===== src/rtl/hier_color_fsm.sv =====
// Hierarchical colour controller: parent BLUE/RED/HSV with nested HSV child
// (IDLE/HUE/SAT/VAL), Moore mode output and an optional inactivity timeout.
//
// Macro HIER_COLOR_FSM_TIMEOUT_EN: when defined, builds the idle counter and
// the forced HSV->RED exit; otherwise timeout_pulse is tied low.
//
// Ports:
//   clk           rising-edge clock
//   rst           synchronous active-high reset
//   in            command word (HOLD=0 TOGGLE=1 ENTER=2 STEP=3)
//   in_valid      command strobe
//   out           Moore mode word decoded from state
//   state         flattened state code (BLUE=0 .. HSV_VAL=5)
//   timeout_pulse one-cycle flag after a forced timeout exit
module hier_color_fsm #(
  parameter int WIDTH    = 2,
  parameter int BLUE_VAL = 1,
  parameter int RED_VAL  = 2,
  parameter int TIMEOUT  = 8
) (
  input  logic             clk,
  input  logic             rst,
  input  logic [WIDTH-1:0] in,
  input  logic             in_valid,
  output logic [WIDTH-1:0] out,
  output logic [2:0]       state,
  output logic             timeout_pulse
);

  typedef enum logic [2:0] {
    S_BLUE = 3'd0,
    S_RED  = 3'd1,
    S_IDLE = 3'd2,
    S_HUE  = 3'd3,
    S_SAT  = 3'd4,
    S_VAL  = 3'd5
  } state_e;

  typedef enum logic [1:0] {
    C_HOLD   = 2'd0,
    C_TOGGLE = 2'd1,
    C_ENTER  = 2'd2,
    C_STEP   = 2'd3
  } cmd_e;

  localparam logic [WIDTH-1:0] BLUE_W = WIDTH'(BLUE_VAL);
  localparam logic [WIDTH-1:0] RED_W  = WIDTH'(RED_VAL);

  state_e state_q, state_d;
  logic   pulse_q, pulse_d;
  logic   hi_set;
  logic   in_hsv;
  cmd_e   cmd;

  // Any set bit above the 2-bit opcode field forces HOLD.
  if (WIDTH > 2) begin : g_hi
    assign hi_set = |in[WIDTH-1:2];
  end else begin : g_nohi
    assign hi_set = 1'b0;
  end

  assign cmd    = hi_set ? C_HOLD : cmd_e'(in[1:0]);
  assign in_hsv = (state_q >= S_IDLE) && (state_q <= S_VAL);

`ifdef HIER_COLOR_FSM_TIMEOUT_EN
  localparam int CW = $clog2(TIMEOUT);
  logic [CW-1:0] cnt_q, cnt_d;
  logic          to_hit;
  assign to_hit = in_hsv && !in_valid &&
                  (cnt_q == CW'(TIMEOUT - 1));
`endif

  always_comb begin
    state_d = state_q;
    pulse_d = 1'b0;
    case (state_q)
      S_BLUE: begin
        if (in_valid && cmd == C_TOGGLE) state_d = S_RED;
      end
      S_RED: begin
        if (in_valid) begin
          if (cmd == C_TOGGLE)     state_d = S_BLUE;
          else if (cmd == C_ENTER) state_d = S_IDLE;
        end
      end
      S_IDLE: begin
        if (in_valid) begin
          if (cmd == C_STEP)      state_d = S_HUE;
          else if (cmd == C_HOLD) state_d = S_RED;
        end
      end
      S_HUE, S_SAT, S_VAL: begin
        if (in_valid) begin
          if (cmd == C_HOLD) state_d = S_RED;
          else if (cmd == C_STEP) begin
            case (state_q)
              S_HUE:   state_d = S_SAT;
              S_SAT:   state_d = S_VAL;
              default: state_d = S_HUE;
            endcase
          end
        end
      end
      default: state_d = S_RED;
    endcase
`ifdef HIER_COLOR_FSM_TIMEOUT_EN
    // Any accepted command, or leaving HSV, clears the count.
    cnt_d = '0;
    if (to_hit) begin
      state_d = S_RED;
      pulse_d = 1'b1;
    end else if (in_hsv && !in_valid) begin
      cnt_d = cnt_q + CW'(1);
    end
`endif
  end

  always_ff @(posedge clk) begin
    if (rst) begin
      state_q <= S_RED;
      pulse_q <= 1'b0;
    end else begin
      state_q <= state_d;
      pulse_q <= pulse_d;
    end
  end

`ifdef HIER_COLOR_FSM_TIMEOUT_EN
  always_ff @(posedge clk) begin
    if (rst) cnt_q <= '0;
    else     cnt_q <= cnt_d;
  end
`endif

  always_comb begin
    out = RED_W;
    case (state_q)
      S_BLUE:  out = BLUE_W;
      S_HUE:   out = WIDTH'(1);
      S_SAT:   out = WIDTH'(2);
      S_VAL:   out = WIDTH'(3);
      default: out = RED_W;
    endcase
  end

  assign state         = state_q;
  assign timeout_pulse = pulse_q;

endmodule


===== config.mk =====
export PLATFORM = ihp-sg13g2
export DESIGN_NAME = hier_color_fsm
export DESIGN_NICKNAME = d
export VERILOG_FILES = /design/src/rtl/hier_color_fsm.sv
export SDC_FILE = /design/constraint.sdc
export NUM_CORES = 1
export LEC_CHECK = 0
export CORE_AREA = 20 20 83 86
export CTS_CLUSTER_DIAMETER = 50
export CTS_CLUSTER_SIZE = 7
export DETAILED_ROUTE_END_ITERATION = 8
export DIE_AREA = 0 0 103 106
export DONT_BUFFER_PORTS = 1
export PLACE_DENSITY = 0.33
export RECOVER_POWER = 25
export SKIP_LAST_GASP = 1
export SYNTH_ARGS = -nofsm -noshare
export SYNTH_HDL_FRONTEND = slang
export SYNTH_SLANG_ARGS = --single-unit

===== constraint.sdc =====
create_clock -name clk -period 1.3 [get_ports clk]
set_clock_uncertainty 0.05 [all_clocks]
set_input_delay 0.26 -clock clk [delete_from_list [all_inputs] [get_ports clk]]
set_output_delay 0.26 -clock clk [all_outputs]
set_load 0.02 [all_outputs]

== Yosys cells after proc, flatten, opt, wreduce, memory -nomap -nowiden ==
Cells that the tools add are included.

* Register bits: 3
* Bits of input ports: 5

* Eq/ne operators: 15
* Muxes and demuxes: 13
* Reduce and logical (&&, ||, !) cells: 6

{| class="wikitable"
|+ Operators with widths
! kind !! number
|-
| $mux 3 || 10
|-
| $pmux 3 s4 || 1
|-
| $ne 3x3->1 const B || 3
|-
| $ne 2x2->1 const B || 4
|-
| $reduce_and 7->1 || 1
|-
| $eq 3x2->1 const B || 2
|-
| $eq 3x3->1 const B || 2
|-
| $pmux 3 s2 || 1
|-
| $eq 2x2->1 const B || 2
|-
| $pmux 2 s2 || 1
|-
| $eq 3x1->1 const B || 1
|-
| $logic_not 3->1 || 1
|-
| $reduce_or 3->1 || 1
|-
| $eq 2x1->1 const B || 1
|-
| $logic_not 2->1 || 1
|-
| $reduce_or 2->1 || 1
|-
| $logic_and 1x1->1 || 1
|}

== Longest topological paths before layout ==
* Depth in word-level cells: 6
* Gate-level depth with buffers: 5
* Mapped depth without buffers: 4

== Worst setup path after synthesis ==
No wires, ideal clock.

* Path kind: reg-to-output
* Start: reg state_q[1] (netlist: state[1])
* End: out out[0]
* Arrival: 0.685 ns
* Data required time: 0.990 ns
* Setup slack: 0.305 ns
* Cell stages (with the launch flop): 5
* Path buffers: 1
* Cell sequence: dfrbpq_1 > buf_8 > nor2b_2 > nand3b_1 > and2_1

* Word-level cells in the longest chain between the ends: 3
* Elaborated cells on any way between the ends: 5
* Those cells by class: eq/ne: 2; mux: 1; reduce/logical: 2

{| class="wikitable"
|+ Ends and longest elaborated chain
! element !! RTL line !! text
|-
| start: declaration || 49 || <nowiki>state_e state_q, state_d;</nowiki>
|-
| start signal: assignment || 123 || <nowiki>state_q <= state_d;</nowiki>
|-
| $eq 3x2->1 / $logic_not 3->1 (equally long branches) || 137 || <nowiki>case (state_q)</nowiki>
|-
| $reduce_or 2->1 (no source line) || -- ||
|-
| $pmux 2 s2 * || 137 ||
|-
| end: declaration || 25 || <nowiki>output logic [WIDTH-1:0] out,</nowiki>
|}

Every way passes the cells marked *; elsewhere a longest branch is shown, timed or not.

== Final worst setup path ==
Ends and elaborated chain as after synthesis.

==> impl_metrics.env <==
export IMPL_first_pass_iters=3
export IMPL_num_vias=335
export IMPL_synth_common_cells="and2_1 (6), nand2b_1 (6), o21ai_1 (6), nor2_1 (4)"
export IMPL_ir_worst_vdd_v=0.001023
export IMPL_r2r_slack_ns=0.30
export IMPL_setup_ws_ns=0.1201
export IMPL_crit_type="register to output pin"
export IMPL_hpwl_um=1107
export IMPL_portBuffers=0
export IMPL_cts_resized=0
export IMPL_pre_cts_ws_ns=0.2557
export IMPL_whs_path_depth=1
export IMPL_drv_fanout=0
export IMPL_path_buf_inv=0
export IMPL_drcViolationCount=0
export IMPL_routed_wl_um=1402
export IMPL_synth_warning_count=1
export IMPL_via_per_inst=6.091
export IMPL_path_cells="nor2b_2, nand3b_1, and2_1"
export IMPL_cp_data_arrival_time_ns=0.87
export IMPL_largest_reg_flops=3
export IMPL_antenna_cells=0
export IMPL_grt_util_all_layers_pct=1.927
export IMPL_syn2layout_area_growth_pct=5.247
export IMPL_synth_mux_area_share_pct=0
export IMPL_ant_nets=0
export IMPL_clock_latency_ns=0.14
export IMPL_worstMarginPinSlew_ns=0.2498
export IMPL_grt_max_degree=9
export IMPL_crit_required_ns=0.99
export IMPL_cp_end_kind="output pin"
export IMPL_hold_viol=0
export IMPL_cts_buffers=3
export IMPL_period_share_pct=90.76
export IMPL_cpPeakStageDelay_ns=0.30
export IMPL_post_route_min_period_ns=1.180
export IMPL_ys_types=21
export IMPL_numClockSinks=3
export IMPL_fillers=288
export IMPL_die_h_um=106
export IMPL_fmaxAchievable_mhz=847.5
export IMPL_row_count=16
export IMPL_r2r_cells=5
export IMPL_core_um2=3774
export IMPL_gr_total_overflow=0
export IMPL_dieArea_um2=10920
export IMPL_avgSynthCellArea_um2=12.00
export IMPL_r2r_end="state[0]"
export IMPL_reg2reg_from="state[1]"
export IMPL_drive_gt1_share_pct=9.091
export IMPL_p_leak_nw=196.2
export IMPL_whs_ns=0.1304
export IMPL_gp_congestion=0.4738
export IMPL_holdCritPathClass="input pin to register"
export IMPL_path_clk_slew_ns=0.03
export IMPL_synth_top_cell_by_area="dfrbpq_1"
export IMPL_grt_setup_unrepaired="false"
export IMPL_ys_seq_elements=3
export IMPL_min_from="rst"
export IMPL_setup_tns_ns=0
export IMPL_floorplan_initialDensity_pct=15.58
export IMPL_yosysSeqAreaShare_pct=25.00
export IMPL_cp_slowest_cell="dfrbpq_1"
export IMPL_synth_cells=49
export IMPL_synth_comb_area_leader="simple AND/OR/NAND/NOR gates"
export IMPL_grt_pass1_vias=318
export IMPL_synth_compound_area_share_pct=20.05
export IMPL_dieWidth_um=103
export IMPL_fin_nets=61
export IMPL_critPathTopFamily="simple AND/OR/NAND/NOR gates"
export IMPL_startpoint_type="register"
export IMPL_synth_simple_area_share_pct=44.45
export IMPL_power_density_nw_per_um2=484.8
export IMPL_grt_pass1_wl_um=2138
export IMPL_cts_setup_buffers=0
export IMPL_drv_cap=0
export IMPL_synth_top_area_share_pct=25.00
export IMPL_ioPinCount=11
export IMPL_drtIter0Drc=12
export IMPL_ctsRootBufferMaster="buf_2"
export IMPL_tapCellCount=0
export IMPL_crit_fanout=6
export IMPL_slew_violations=0
export IMPL_antenna_found_initial=0
export IMPL_holdPathEnd="state[2]"
export IMPL_cts_tree="built"
export IMPL_synthFlopType="dfrbpq_1"
export IMPL_synth_xor_xnor_area_share_pct=0
export IMPL_cts_hold_buf=0
export IMPL_wl_per_cell_um=25.49
export IMPL_htreeDepth=1
export IMPL_setup_viol=0
export IMPL_outcome="finished, final reports clean"
export IMPL_clock_tree_buffer_depth=2
export IMPL_slew_headroom_pct=90.04
export IMPL_synth_area_um2=587.9
export IMPL_synthTopCellsByArea="dfrbpq_1 (25%), and2_1 (9.3%), nand2b_1 (9.3%)"
==> power by group <==
group	total, mW	internal, mW	switching (mW)
sequential	0.151	0.134	0.0166
combinational	0.0703	0.0310	0.0393
clock	0.0786	0.0473	0.0311
total	0.300	0.213	0.0870
==> logic make-up after synthesis <==
logic type / after synthesis
other cells: 2
flops: 3
simple gates: 27
buf+inv: 5
compound gates: 12
==> cell usage in the layout (no fill, tap or decap) <==
| cell type | instances |
|---|---|
| nand4_1 | 3 |
| nor2_1 | 4 |
| tielo | 1 |
| nor2b_2 | 1 |
| a21oi_1 | 2 |
| o21ai_1 | 6 |
| dfrbpq_1 | 3 |
| tiehi | 3 |
| nand2b_1 | 6 |
| buf_2 | 3 |
| nor3_1 | 1 |
| nand2b_2 | 1 |
| nand2_1 | 1 |
| a21o_1 | 1 |
| and2_1 | 6 |
| inv_1 | 4 |
| and3_1 | 1 |
| buf_1 | 2 |
| a22oi_1 | 3 |
| nor2b_1 | 1 |
| nand3b_1 | 2 |
==> stage by stage <==
| stage | power, mW | util (%) | cell area, um^2 | cells |
|---|---|---|---|---|
| 4_1_cts | 0.3025 | 16.39 | 618.7 | 55 |
| 2_1_floorplan | 0.2097 | - | 602.4 | 51 |
| 3_5_place_dp | 0.2237 | 15.53 | 586.1 | 51 |
| 5_1_grt | 0.3224 | 16.39 | 618.7 | 55 |
| 6_report | 0.2999 | 16.39 | 618.7 | 55 |
| 3_3_place_gp | 0.2252 | 15.53 | 586.1 | 51 |
==> worst max-delay path by stage <==
stage	startpoint	endpoint	slack (ns)	cells after the start
finish	state[1]	out[0]	0.12	3
global route	state[1]	out[0]	0.04	3
CTS	state[1]	out[0]	0.10	3
detailed placement	state[1]	out[0]	0.26	3
global placement	state[1]	out[0]	0.25	3
floorplan	state[1]	out[0]	0.30	4
==> final cells by class <==
| class | instances | area, um^2 | area share [%] |
|---|---|---|---|
| timing repair buffer | 2 | 14.52 | 2.346 |
| tie | 4 | 29.03 | 4.692 |
| clock buffer | 3 | 27.22 | 4.399 |
| inverter | 3 | 16.33 | 2.639 |
| clock inverter | 1 | 5.443 | 0.8798 |
| sequential | 3 | 147.0 | 23.75 |
| multi-input combinational | 39 | 379.2 | 61.29 |
==> layer usage <==
metal | routed length, um | track usage [%]
Metal5 | 0 | 0
Metal4 | 0 | 0
Metal3 | 803 | 4.147
Metal2 | 598 | 3.402
Power figures use the tool's default switching activity.
